This design was run with modified .lib files in place of the original ASAP7 PDK's. Gate delays, capacitances and power were changed (see the excerpt below), so these are not the results of the original ASAP7. The PDK's .lef, .gds and wire RC files are unchanged.

File: config.mk
export PLATFORM = asap7
export DESIGN_NAME = decode_stage
export DESIGN_NICKNAME = d
export VERILOG_FILES = /design/src/rtl/decode_stage.sv
export SDC_FILE = /design/constraint.sdc
export NUM_CORES = 2
export LEC_CHECK = 0
export BUFFER_PORTS_ARGS = -buffer_cell BUFx2_ASAP7_75t_R
export CAP_MARGIN = 0
export CORE_ASPECT_RATIO = 0.9
export CORE_MARGIN = 1.2
export CORE_UTILIZATION = 40
export CORNER = WC
export CTS_CLUSTER_DIAMETER = 20
export DETAILED_ROUTE_END_ITERATION = 16
export PLACE_DENSITY = 0.68
export RECOVER_POWER = 50
export SETUP_SLACK_MARGIN = 40.0
export SLEW_MARGIN = 20
export SYNTH_ARGS = -nofsm -noshare
export SYNTH_HDL_FRONTEND = slang
export SYNTH_SLANG_ARGS = --single-unit
export WC_NLDM_LIB_FILES = /design/modified/asap7sc7p5t_AO_RVT_SS_nldm_211120.lib /design/modified/asap7sc7p5t_INVBUF_RVT_SS_nldm_220122.lib /design/modified/asap7sc7p5t_OA_RVT_SS_nldm_211120.lib /design/modified/asap7sc7p5t_SIMPLE_RVT_SS_nldm_211120.lib /design/modified/asap7sc7p5t_SEQ_RVT_SS_nldm_220123.lib
File: constraint.sdc
# times in ps, capacitances in fF
create_clock -name reloj -period 11480 [get_ports reloj]
set_input_delay 1722 -clock reloj [delete_from_list [all_inputs] [get_ports reloj]]
set_output_delay 1722 -clock reloj [all_outputs]
set_load 2 [all_outputs]
File: src/rtl/decode_stage.sv
// Decode stage: 2-read/1-write register file with write bypass, immediate
// extension and jump-target formation, followed by a stall/flush pipeline register.
module decode_stage #(
  parameter int unsigned DATA_W  = 32,
  parameter int unsigned NREG    = 32,
  parameter int unsigned IMM_W   = 16,
  parameter int unsigned JADDR_W = 26,
  localparam int unsigned ADDR_W = $clog2(NREG),
  localparam int unsigned PCH_W  = DATA_W - JADDR_W - 2
) (
  input  logic               reloj,
  input  logic               reset,
  input  logic [ADDR_W-1:0]  DIR_A,
  input  logic [ADDR_W-1:0]  DIR_B,
  input  logic [ADDR_W-1:0]  DIR_WRA,
  input  logic [DATA_W-1:0]  DI,
  input  logic               REG_WR,
  input  logic               REG_RD,
  input  logic               SEL_I,
  input  logic [IMM_W-1:0]   IMD,
  input  logic [JADDR_W-1:0] address,
  input  logic [PCH_W-1:0]   PC_4,
  input  logic               in_valid,
  input  logic               stall,
  input  logic               flush,
  output logic [DATA_W-1:0]  DOA,
  output logic [DATA_W-1:0]  DOB,
  output logic [DATA_W-1:0]  out_mux_sz,
  output logic [DATA_W-1:0]  out_addr,
  output logic               out_valid
);

  localparam int unsigned EXT_W = DATA_W - IMM_W;

  logic [DATA_W-1:0] regs [NREG];

  logic              wr_en_c;
  logic [DATA_W-1:0] rd_a_c;
  logic [DATA_W-1:0] rd_b_c;
  logic [DATA_W-1:0] ext_c;
  logic [DATA_W-1:0] jaddr_c;

  // Writes to r0 are dropped so it stays hard-wired to zero.
  assign wr_en_c = !REG_WR && (DIR_WRA != '0);

  always_ff @(posedge reloj or posedge reset) begin
    if (reset) begin
      for (int unsigned i = 0; i < NREG; i++) begin
        regs[i] <= '0;
      end
    end else if (wr_en_c) begin
      regs[DIR_WRA] <= DI;
    end
  end

  // Read ports: disabled reads give zero, same-cycle writes forward DI.
  always_comb begin
    rd_a_c = '0;
    rd_b_c = '0;
    if (!REG_RD) begin
      if (DIR_A != '0) begin
        rd_a_c = (wr_en_c && (DIR_WRA == DIR_A)) ? DI : regs[DIR_A];
      end
      if (DIR_B != '0) begin
        rd_b_c = (wr_en_c && (DIR_WRA == DIR_B)) ? DI : regs[DIR_B];
      end
    end
  end

  always_comb begin
    ext_c   = {{EXT_W{SEL_I & IMD[IMM_W-1]}}, IMD};
    jaddr_c = {PC_4, address, 2'b00};
  end

  // Output register: flush beats stall beats load.
  always_ff @(posedge reloj or posedge reset) begin
    if (reset) begin
      DOA        <= '0;
      DOB        <= '0;
      out_mux_sz <= '0;
      out_addr   <= '0;
      out_valid  <= 1'b0;
    end else if (flush) begin
      DOA        <= '0;
      DOB        <= '0;
      out_mux_sz <= '0;
      out_addr   <= '0;
      out_valid  <= 1'b0;
    end else if (!stall) begin
      DOA        <= rd_a_c;
      DOB        <= rd_b_c;
      out_mux_sz <= ext_c;
      out_addr   <= jaddr_c;
      out_valid  <= in_valid;
    end
  end

endmodule

File: asap7_excerpts/config.mk
# Excerpt of asap7/config.mk
# The design's config.mk overrides what is set with ?=.
export DONT_USE_CELLS          = *x1p*_ASAP7* *xp*_ASAP7*
export DONT_USE_CELLS          += SDF* ICG*
export PLACE_DENSITY ?= 0.60
export MIN_ROUTING_LAYER       ?= M2
export MIN_CLK_ROUTING_LAYER   ?= M4
export MAX_ROUTING_LAYER       ?= M7
File: asap7_excerpts/tech.lef
# Excerpt of asap7/lef/asap7_tech_1x_201209.lef
LAYER M2
  TYPE ROUTING ;
  DIRECTION HORIZONTAL ;
  WIDTH 0.018 ;
  PITCH 0.045 0.036 ;
END M2
LAYER M3
  TYPE ROUTING ;
  DIRECTION VERTICAL ;
  PITCH 0.036 ;
  WIDTH 0.018 ;
END M3
LAYER M4
  TYPE ROUTING ;
  DIRECTION HORIZONTAL ;
  PITCH 0.048 ;
  WIDTH 0.024 ;
END M4
LAYER M5
  TYPE ROUTING ;
  DIRECTION VERTICAL ;
  PITCH 0.048 ;
  WIDTH 0.024 ;
END M5
LAYER M6
  TYPE ROUTING ;
  DIRECTION HORIZONTAL ;
  PITCH 0.064 ;
  WIDTH 0.032 ;
END M6
LAYER M7
  TYPE ROUTING ;
  DIRECTION VERTICAL ;
  PITCH 0.064 ;
  WIDTH 0.032 ;
  TYPE ROUTING ;
  DIRECTION VERTICAL ;
END M7
# Excerpt of asap7/lef/asap7sc7p5t_28_R_1x_220121a.lef
SITE asap7sc7p5t
  CLASS CORE ;
  SIZE 0.054 BY 0.270 ;
END asap7sc7p5t
File: asap7_excerpts/setRC.tcl
# Excerpt of asap7/setRC.tcl
# Resistance in kohm and capacitance in fF, per um of wire. Final timing uses extracted values instead.
set_layer_rc -layer M2 -resistance 4.62311E-02 -capacitance 1.84542E-01
set_layer_rc -layer M3 -resistance 3.63251E-02 -capacitance 1.53955E-01
set_layer_rc -layer M4 -resistance 2.03083E-02 -capacitance 1.89434E-01
set_layer_rc -layer M5 -resistance 1.93005E-02 -capacitance 1.71593E-01
set_layer_rc -layer M6 -resistance 1.18619E-02 -capacitance 1.76146E-01
set_layer_rc -layer M7 -resistance 1.25311E-02 -capacitance 1.47030E-01
set_wire_rc -signal -resistance 3.23151E-02 -capacitance 1.73323E-01
set_wire_rc -clock -resistance 5.13971E-02 -capacitance 1.44549E-01
File: asap7_excerpts/modified/cells.lib
/* modified .lib: these are not the original PDK's values */
/* Excerpt of the modified library that the flow read. It holds, for a selection of cell families,
   the type with the most total area after synthesis. It also covers part of the worst setup path
   after synthesis. Delay tables are given for some arcs of that path, cut to the rows and columns
   near its slews and loads. Of an arc's conditions, only those that set its delay on the path are
   kept. The other tables are samples, cut to their first index points. Units and nominal
   conditions, the same in each file, are given once. Other cells, attributes and tables are
   omitted. */
/* /design/modified/asap7sc7p5t_AO_RVT_SS_nldm_211120.lib (modified) */
library (asap7sc7p5t_AO_RVT_SS_nldm_211120) {
  delay_model : table_lookup;
  capacitive_load_unit (1,ff);
  leakage_power_unit : "1pW";
  time_unit : "1ps";
  voltage_unit : "1V";
  nom_voltage : 0.63;
  lu_table_template (delay_template_7x7_x1) {
    variable_1 : input_net_transition;
    variable_2 : total_output_net_capacitance;
  }
  cell (AO21x1_ASAP7_75t_R) {
    area : 0.08748;
    leakage_power () {
      value : 1148.81;
    }
    pin (Y) {
      direction : output;
      function : "(A1 * A2) + (B)";
      timing () {
        related_pin : "A1";
        timing_sense : positive_unate;
        timing_type : combinational;
        cell_rise (delay_template_7x7_x1) {
          index_1 ("5, 10, 20");
          index_2 ("0.72, 1.44");
          values ( \
            "49.0608, 59.5006", \
            "51.5714, 62.0174", \
            "56.4272, 66.805" \
          );
        }
      }
    }
    pin (A1) {
      direction : input;
      capacitance : 0.519651;
      rise_capacitance : 0.519651;
      fall_capacitance : 0.512131;
    }
    pin (A2) {
      direction : input;
      capacitance : 0.533535;
      rise_capacitance : 0.533294;
      fall_capacitance : 0.533535;
    }
    pin (B) {
      direction : input;
      capacitance : 0.534432;
      rise_capacitance : 0.530594;
      fall_capacitance : 0.534432;
    }
  }
}
/* /design/modified/asap7sc7p5t_INVBUF_RVT_SS_nldm_220122.lib (modified) */
library (asap7sc7p5t_INVBUF_RVT_SS_nldm_211120) {
  lu_table_template (delay_template_7x7_x1) {
    variable_1 : input_net_transition;
    variable_2 : total_output_net_capacitance;
  }
  power_lut_template (power_template_7x7_x1) {
    variable_1 : input_transition_time;
    variable_2 : total_output_net_capacitance;
  }
  cell (BUFx2_ASAP7_75t_R) {
    area : 0.0729;
    leakage_power () {
      value : 1999.05;
    }
    pin (Y) {
      direction : output;
      function : "A";
      timing () {
        related_pin : "A";
        timing_sense : positive_unate;
        timing_type : combinational;
        cell_fall (delay_template_7x7_x1) {
          index_1 ("5, 10, 20");
          index_2 ("1.44, 2.88, 5.76");
          values ( \
            "53.1652, 62.0876, 77.2548", \
            "56.337, 65.2308, 80.4196", \
            "63.2801, 72.2054, 87.3738" \
          );
        }
      }
      internal_power () {
        related_pin : "A";
        rise_power (power_template_7x7_x1) {
          index_1 ("5, 10, 20");
          index_2 ("1.44, 2.88");
          values ( \
            "0.0944845, 0.098788", \
            "0.0931783, 0.0973376", \
            "0.0903044, 0.093829" \
          );
        }
      }
    }
    pin (A) {
      direction : input;
      capacitance : 0.349485;
      rise_capacitance : 0.349485;
      fall_capacitance : 0.349399;
    }
  }
  cell (INVx1_ASAP7_75t_R) {
    area : 0.04374;
    leakage_power () {
      value : 792.017;
    }
    pin (Y) {
      direction : output;
      function : "!A";
      timing () {
        related_pin : "A";
        timing_sense : negative_unate;
        timing_type : combinational;
        cell_rise (delay_template_7x7_x1) {
          index_1 ("20, 40, 80");
          index_2 ("1.44, 2.88");
          values ( \
            "25.036, 36.6445", \
            "33.5328, 46.1322", \
            "45.0019, 62.405" \
          );
        }
      }
    }
    pin (A) {
      direction : input;
      capacitance : 0.422499;
      rise_capacitance : 0.422499;
      fall_capacitance : 0.422022;
    }
  }
}
/* /design/modified/asap7sc7p5t_OA_RVT_SS_nldm_211120.lib (modified) */
library (asap7sc7p5t_OA_RVT_SS_nldm_211120) {
  lu_table_template (delay_template_7x7_x1) {
    variable_1 : input_net_transition;
    variable_2 : total_output_net_capacitance;
  }
  power_lut_template (power_template_7x7_x1) {
    variable_1 : input_transition_time;
    variable_2 : total_output_net_capacitance;
  }
  cell (OA21x2_ASAP7_75t_R) {
    area : 0.10206;
    leakage_power () {
      value : 1771.93;
    }
    pin (Y) {
      direction : output;
      function : "(A1 * B) + (A2 * B)";
      timing () {
        related_pin : "B";
        timing_sense : positive_unate;
        timing_type : combinational;
        when : "(A1 * !A2)";
        cell_rise (delay_template_7x7_x1) {
          index_1 ("40, 80");
          index_2 ("1.44, 2.88");
          values ( \
            "71.9356, 82.3004", \
            "86.7105, 97.3774" \
          );
        }
      }
      internal_power () {
        related_pin : "B";
        when : "(!A1 * A2)";
        rise_power (power_template_7x7_x1) {
          index_1 ("5, 10, 20");
          index_2 ("1.44, 2.88");
          values ( \
            "0.125265, 0.130768", \
            "0.123512, 0.128821", \
            "0.120552, 0.12536" \
          );
        }
      }
    }
    pin (A1) {
      direction : input;
      capacitance : 0.364234;
      rise_capacitance : 0.360915;
      fall_capacitance : 0.364234;
    }
    pin (A2) {
      direction : input;
      capacitance : 0.385476;
      rise_capacitance : 0.385476;
      fall_capacitance : 0.384923;
    }
    pin (B) {
      direction : input;
      capacitance : 0.377442;
      rise_capacitance : 0.377442;
      fall_capacitance : 0.373138;
    }
  }
}
/* /design/modified/asap7sc7p5t_SIMPLE_RVT_SS_nldm_211120.lib (modified) */
library (asap7sc7p5t_SIMPLE_RVT_SS_nldm_211120) {
  lu_table_template (delay_template_7x7_x1) {
    variable_1 : input_net_transition;
    variable_2 : total_output_net_capacitance;
  }
  cell (AND2x2_ASAP7_75t_R) {
    area : 0.08748;
    leakage_power () {
      value : 2936;
    }
    pin (Y) {
      direction : output;
      function : "(A * B)";
    }
    pin (A) {
      direction : input;
      capacitance : 0.304297;
      rise_capacitance : 0.304297;
      fall_capacitance : 0.297265;
    }
    pin (B) {
      direction : input;
      capacitance : 0.333464;
      rise_capacitance : 0.333124;
      fall_capacitance : 0.333464;
    }
  }
  cell (AND3x1_ASAP7_75t_R) {
    area : 0.08748;
    pin (Y) {
      direction : output;
      function : "(A * B * C)";
      timing () {
        related_pin : "A";
        timing_sense : positive_unate;
        timing_type : combinational;
        cell_rise (delay_template_7x7_x1) {
          index_1 ("20, 40, 80, 160");
          index_2 ("0.72, 1.44");
          values ( \
            "47.3002, 54.931", \
            "54.9186, 62.5253", \
            "66.6303, 74.4452", \
            "83.4685, 91.4859" \
          );
        }
      }
    }
    pin (A) {
      direction : input;
      capacitance : 0.373094;
      rise_capacitance : 0.371991;
      fall_capacitance : 0.373094;
    }
    pin (B) {
      direction : input;
      capacitance : 0.34757;
      rise_capacitance : 0.34757;
      fall_capacitance : 0.341349;
    }
    pin (C) {
      direction : input;
      capacitance : 0.347033;
      rise_capacitance : 0.347033;
      fall_capacitance : 0.33961;
    }
  }
  cell (NAND2x1_ASAP7_75t_R) {
    area : 0.08748;
    leakage_power () {
      value : 703.731;
    }
    pin (Y) {
      direction : output;
      function : "(!A) + (!B)";
      timing () {
        related_pin : "B";
        timing_sense : negative_unate;
        timing_type : combinational;
        cell_rise (delay_template_7x7_x1) {
          index_1 ("20, 40, 80");
          index_2 ("0.72, 1.44");
          values ( \
            "25.2691, 32.1404", \
            "33.2719, 42.3183", \
            "44.3133, 56.6096" \
          );
        }
      }
    }
    pin (A) {
      direction : input;
      capacitance : 0.91565;
      rise_capacitance : 0.91565;
      fall_capacitance : 0.883496;
    }
    pin (B) {
      direction : input;
      capacitance : 0.9152;
      rise_capacitance : 0.915108;
      fall_capacitance : 0.9152;
    }
  }
  cell (NOR2x1_ASAP7_75t_R) {
    area : 0.08748;
    leakage_power () {
      value : 1230.8;
    }
    pin (Y) {
      direction : output;
      function : "(!A * !B)";
      timing () {
        related_pin : "A";
        timing_sense : negative_unate;
        timing_type : combinational;
        cell_rise (delay_template_7x7_x1) {
          index_1 ("5, 10, 20");
          index_2 ("0.72, 1.44");
          values ( \
            "20.917, 27.8922", \
            "23.3652, 30.3921", \
            "27.6033, 34.6827" \
          );
        }
      }
    }
    pin (A) {
      direction : input;
      capacitance : 0.73336;
      rise_capacitance : 0.712212;
      fall_capacitance : 0.73336;
    }
    pin (B) {
      direction : input;
      capacitance : 0.74541;
      rise_capacitance : 0.74541;
      fall_capacitance : 0.744066;
    }
  }
  cell (OR4x1_ASAP7_75t_R) {
    area : 0.10206;
    leakage_power () {
      value : 919.326;
    }
    pin (Y) {
      direction : output;
      function : "(A) + (B) + (C) + (D)";
      timing () {
        related_pin : "A";
        timing_sense : positive_unate;
        timing_type : combinational;
        cell_rise (delay_template_7x7_x1) {
          index_1 ("5, 10, 20");
          index_2 ("0.72, 1.44, 2.88");
          values ( \
            "23.0065, 28.8304, 39.9876", \
            "25.243, 31.0679, 42.2859", \
            "29.4627, 35.2998, 46.3881" \
          );
        }
      }
    }
    pin (A) {
      direction : input;
      capacitance : 0.409951;
      rise_capacitance : 0.409951;
      fall_capacitance : 0.407866;
    }
    pin (B) {
      direction : input;
      capacitance : 0.377311;
      rise_capacitance : 0.372576;
      fall_capacitance : 0.377311;
    }
    pin (C) {
      direction : input;
      capacitance : 0.374331;
      rise_capacitance : 0.368481;
      fall_capacitance : 0.374331;
    }
    pin (D) {
      direction : input;
      capacitance : 0.38846;
      rise_capacitance : 0.381315;
      fall_capacitance : 0.38846;
    }
  }
  cell (TIEHIx1_ASAP7_75t_R) {
    area : 0.04374;
    leakage_power () {
      value : 1.39936;
    }
    pin (H) {
      direction : output;
      function : "1";
    }
  }
  cell (XNOR2x2_ASAP7_75t_R) {
    area : 0.16038;
    leakage_power () {
      value : 4231.15;
    }
    pin (Y) {
      direction : output;
      function : "(A * B) + (!A * !B)";
      timing () {
        related_pin : "A";
        timing_sense : positive_unate;
        timing_type : combinational;
        when : "B";
        cell_rise (delay_template_7x7_x1) {
          index_1 ("5, 10");
          index_2 ("1.44, 2.88");
          values ( \
            "58.3289, 69.0935", \
            "60.7496, 71.518" \
          );
        }
      }
    }
    pin (A) {
      direction : input;
      capacitance : 0.703709;
      rise_capacitance : 0.703074;
      fall_capacitance : 0.703709;
    }
    pin (B) {
      direction : input;
      capacitance : 0.669857;
      rise_capacitance : 0.669857;
      fall_capacitance : 0.603445;
    }
  }
}
/* /design/modified/asap7sc7p5t_SEQ_RVT_SS_nldm_220123.lib (modified) */
library (asap7sc7p5t_SEQ_RVT_SS_nldm_220123) {
  lu_table_template (delay_template_7x7) {
    variable_1 : input_net_transition;
    variable_2 : total_output_net_capacitance;
  }
  power_lut_template (passive_power_template_7x1) {
    variable_1 : input_transition_time;
  }
  cell (DFFASRHQNx1_ASAP7_75t_R) {
    area : 0.37908;
    leakage_power () {
      value : 2602.85;
    }
    pin (QN) {
      direction : output;
      function : "IQN";
      timing () {
        related_pin : "CLK";
        timing_sense : non_unate;
        timing_type : rising_edge;
        cell_rise (delay_template_7x7) {
          index_1 ("5, 10");
          index_2 ("0.72, 1.44, 2.88");
          values ( \
            "90.4933, 100.25, 116.429", \
            "92.7037, 102.478, 118.653" \
          );
        }
      }
    }
    pin (CLK) {
      direction : input;
      capacitance : 0.364545;
      rise_capacitance : 0.364545;
      fall_capacitance : 0.364053;
      internal_power () {
        when : "(!D * !RESETN * !SETN * !QN)";
        rise_power (passive_power_template_7x1) {
          index_1 ("5, 10, 20");
          values ( \
            "0.184673, 0.183306, 0.181139" \
          );
        }
      }
    }
    pin (D) {
      direction : input;
      capacitance : 0.443361;
      rise_capacitance : 0.443361;
      fall_capacitance : 0.438222;
    }
    pin (RESETN) {
      direction : input;
      capacitance : 0.591381;
      rise_capacitance : 0.591381;
      fall_capacitance : 0.588895;
    }
    pin (SETN) {
      direction : input;
      capacitance : 0.862184;
      rise_capacitance : 0.862184;
      fall_capacitance : 0.861756;
    }
    ff (IQN,IQNN) {
      clear : "!SETN";
      clocked_on : "CLK";
      next_state : "!D";
      preset : "!RESETN";
    }
  }
}
(results with the modified .lib)
# The excerpt's cells in the synthesized netlist
[synth_cell_usage] lib_cell="DFFASRHQNx1" count=1104 area_um2=418.504
[synth_cell_usage] lib_cell="OA21x2" count=1219 area_um2=124.411
[synth_cell_usage] lib_cell="BUFx2" count=1633 area_um2=119.046
[synth_cell_usage] lib_cell="NAND2x1" count=1303 area_um2=113.986
[synth_cell_usage] lib_cell="AO21x1" count=897 area_um2=78.470
[synth_cell_usage] lib_cell="INVx1" count=790 area_um2=34.555
[synth_cell_usage] lib_cell="NOR2x1" count=146 area_um2=12.772
[synth_cell_usage] lib_cell="AND2x2" count=130 area_um2=11.372
[synth_cell_usage] lib_cell="OR4x1" count=110 area_um2=11.227
[synth_cell_usage] lib_cell="AND3x1" count=56 area_um2=4.899
[synth_cell_usage] lib_cell="XNOR2x2" count=10 area_um2=1.604
[synth_cell_usage] lib_cell="TIEHIx1" count=1 area_um2=0.044
[synth_cell_usage] lib_cell="other types (23)" count=1252 area_um2=144.152
[synth_cell_usage] lib_cell="total" count=8651 area_um2=1075.042

# Slew, load and delay along the worst setup path after synthesis
# Ideal clock, no wire load.
[synth_launch] kind="input to register" port_arrival_ps=1722.0
[synth_path_arcs] lib_cell="BUFx2" arc="A -> Y" edges="fall -> fall" input_slew_ps=0.0 output_load_fF=3.68 arc_delay_ps=63.1 t_out_ps=1785.1
[synth_path_arcs] lib_cell="INVx1" arc="A -> Y" edges="fall -> rise" input_slew_ps=49.2 output_load_fF=1.52 arc_delay_ps=37.0 t_out_ps=1822.1
[synth_path_arcs] lib_cell="AND3x1" arc="A -> Y" edges="rise -> rise" input_slew_ps=43.9 output_load_fF=0.41 arc_delay_ps=52.7 t_out_ps=1874.8
[synth_path_arcs] lib_cell="BUFx3" arc="A -> Y" edges="rise -> rise" input_slew_ps=21.6 output_load_fF=3.15 arc_delay_ps=61.5 t_out_ps=1936.3
[synth_path_arcs] lib_cell="BUFx3" arc="A -> Y" edges="rise -> rise" input_slew_ps=41.3 output_load_fF=4.06 arc_delay_ps=78.1 t_out_ps=2014.4
[synth_path_arcs] lib_cell="NAND2x1" arc="B -> Y" edges="rise -> fall" input_slew_ps=50.3 output_load_fF=5.52 arc_delay_ps=65.9 t_out_ps=2080.3
[synth_path_arcs] lib_cell="BUFx3" arc="A -> Y" edges="fall -> fall" input_slew_ps=89.1 output_load_fF=9.15 arc_delay_ps=124.7 t_out_ps=2205.0
[synth_path_arcs] lib_cell="NAND2x1" arc="B -> Y" edges="fall -> rise" input_slew_ps=75.8 output_load_fF=0.38 arc_delay_ps=37.5 t_out_ps=2242.5
[synth_path_arcs] lib_cell="OA21x2" arc="B -> Y" edges="rise -> rise" input_slew_ps=44.6 output_load_fF=0.35 arc_delay_ps=65.8 t_out_ps=2308.3
[synth_path_arcs] lib_cell="BUFx2" arc="A -> Y" edges="rise -> rise" input_slew_ps=24.3 output_load_fF=0.44 arc_delay_ps=53.2 t_out_ps=2361.5
[synth_capture] arrival_ps=2361.5 t_required_ps=11436.8 setup_slack_ps=9075.4

(results with the modified .lib)
==> summary.txt <==
Clocking
  • Clock Path Buffers: 3
  • Post-CTS sizing: 0
  • CTS Root Cell: BUFx16f
  • Post-CTS Setup Repair Bufs: 0
  • Clock Latency Late Sink: about 270 ps
  • CTS tree: built
  • Clock sink count: between 1000 and 1500
  • H-tree levels: 3
  • Cts bufs inserted: 79
  • Post-CTS Hold Buffers: 0
  • Clk pin slew, worst setup/hold paths: 37 ps

Power
  • LEAKAGE: 8.69 uW
  • Pwr dens: 238 mW/mm^2
  • VDD IR-drop max: about 0.00011 V
  • Total power: 263 uW

STA
  • Worst-margin pin slew: 730 ps
  • Fmax: 0.274 GHz
  • Final Hold Viols: 0
  • Setup TNS: 0 ps
  • RSZ-0062 raised after global routing: false
  • Slew headroom: -128%
  • Min Hold Slack: 140 ps
  • Fin Clk Skew: 22.4 ps
  • Setup WS post-layout: 7827 ps
  • Final min period: 3653 ps
  • Fin crit share: roughly a third
  • Final Max Slew Viols: 1765
  • Final Setup Violations: 0

Global route
  • Vias in the first global route: 69400
  • First-pass GRT wire length: 48800 um
  • All-Layer GR Usage: 13.9%
  • Largest net degree at the start of global routing: 59
  • Total congestion overflow: 0

Run
  • Max cap viols: 0

Critical path
  • WS Path Type: in2async
  • CP max FO: 36
  • Startpoint Class: input pin
  • WP data required: about 12000 ps
  • CP arrival: 3941 ps
  • CP endpoint kind: asynchronous set/reset pin

Floorplan
  • Die height: ~52 um
  • Die ar.: 0.00294 mm^2
  • Effective utilization at floorplan: 40.3%
  • Die X: about 57 um
  • Core area: between 0.002 and 0.003 mm^2
  • Row cnt: roughly 180
  • Num ports: 230

Logic synthesis
  • Synth Register Bits: between 1000 and 1500
  • Top cell type's share of synthesized area: 38.9%
  • Synth area leader: DFFASRHQNx1
  • Syn_area_per_cell: around 0.12 um^2
  • Yosys cell types: 35
  • Seq/Total Area, Yosys: roughly two fifths
  • Ys Warns: 1
  • Synth Instances: 8651
  • Synth async-reset ratio: 100%
  • Top_reg_cell synth: DFFASRHQNx1
  • Post-Syn Area: 0.00108 mm^2
  • Largest cells by area after synthesis: DFFASRHQNx1 39%, OA21x2 12%, BUFx2 11%, NAND2x1 11%, OA211x2 8.5%

Routing
  • DRT antenna net count: 0
  • # DRC: 0
  • Post-DR wirelength/cell: ~3.9 um
  • DRT Pass-1 Iters: 5
  • Initial drt markers: ~2900
  • Vias per inst: 9.16
  • Post-Route WL: 35700 um
  • Vias: 84200

Placed design
  • Post-DP HPWL: 21500 um
  • Pre-CTS setup slack: 8472 ps
  • Inst Count DP: ~9000
  • RD Place Congestion: roughly 0.6
  • IO Port Bufs: 227

Run status
  • Status: finished with violations
  • Failing checks: slew limit

Finish
  • Antenna Cells: 0
  • Area growth syn-to-layout: 3.02%
  • Layout Cells excl Fill: ~9200
  • Final #Nets: 8690
  • Fraction of layout cells with a size suffix above 1: between 30 and 40%

Worst hold path
  • Hold Path Class: reg2reg
## final timing paths
kind	cells past startpoint	startpoint	to	slack, ps
setup / recovery	11	reset	regs[89]	7827
hold / removal	1	regs[669]	regs[669]	140
setup reg to reg	6	regs[897]	DOA[1]	10802
hold reg to reg	1	regs[669]	regs[669]	140
max in group reloj	10	DIR_WRA[1]	regs[246]	8397
min in group asynchronous	2	reset	regs[550]	1580
## through the flow
step	utilization, %	cell area, um^2
after floorplan	-	1120
after global placement	39.9	1060
after detailed placement	39.9	1060
after CTS	41.5	1110
after global routing	41.5	1110
final	41.5	1110
## critical path: stages
cell	delay [ps]
BUFx2	45
INVx1	186
BUFx2	323
BUFx2	314
BUFx2	314
BUFx2	324
BUFx6f	211
BUFx6f	163
BUFx6f	106
BUFx16f	80
BUFx16f	96
## registers in the layout (all words and copies together) (netlist names)
register and cells:
regs 992, DOA 32, DOB 32, out_addr 30, out_mux_sz 17, out_valid 1
## cell families (layout without fill, tap and decap cells)
family          Yosys count  count (layout)  share of synthesized area [%]
flops                  1104            1104                           38.9
buf+inv                2576            1469                           15.7
xor+xnor                 10              10                          0.149
simple gates           1870            1870                           15.5
compound gates         3089            3089                           29.8
other cells               2            1106                        0.00814
## power by group
part / total [uW] / internal, uW / switching (uW)
logic: 85.0 / 43.1 / 36.0
registers: 104 / 89.4 / 12.8
clock network: 74.3 / 43.0 / 30.3
## cell type report
cell class / instances / area (um^2)
timing repair buffer: 538 / 59.0
inverter: 791 / 34.9
fill: 12500 / 1560
multi-input combinational: 4969 / 488
clock inverter: 21 / 2.77
clock buffer: 119 / 40.2
tie: 1106 / 48.4
sequential: 1104 / 419
tap: 545 / 15.9
## per-layer routing
layer	global-route usage [%]	wire length [um]	up-vias	share of wire (%)
M1	-	-	26900	-
M2	31.3	10500	46900	29
M3	27.7	16700	9537	47
M4	6.26	7180	890	20
M5	3.17	1330	28	3.7
M6	0	27	6	0.076
M7	0.0356	13	-	0.036
## Yosys cell counts, types with 52 or more instances
master	n
OA21x2	1219
OA211x2	787
NOR2x1	146
BUFx2	1633
INVx1	790
AO21x1	897
BUFx3	115
OR3x1	69
AO221x1	88
NAND2x1	1303
AO32x1	52
OR4x1	110
AND3x1	56
AND2x2	130
DFFASRHQNx1	1104
## cells in the final DEF, fill, tap and decap left out, types with 5 or more instances in the layout
cell and instances:
TIEHIx1 1104, OA22x2 9, NOR2x1 146, AND3x1 56, BUFx16f 22, AO32x1 52, AO21x1 897, XNOR2x2 10
BUFx6f 224, BUFx4 15, DFFASRHQNx1 1104, INVx1 782, INVx3 18, AND4x1 24, OA21x2 1219, BUFx2 301
OR2x2 6, AND2x2 130, OR5x1 22, OA33x2 9, NAND2x1 1303, OR3x1 69, AO221x1 88, AOI21x1 17
OR4x1 110, BUFx24 72, BUFx12f 12, OA211x2 787, AOI211x1 5
Power figures use the tool's default switching activity.
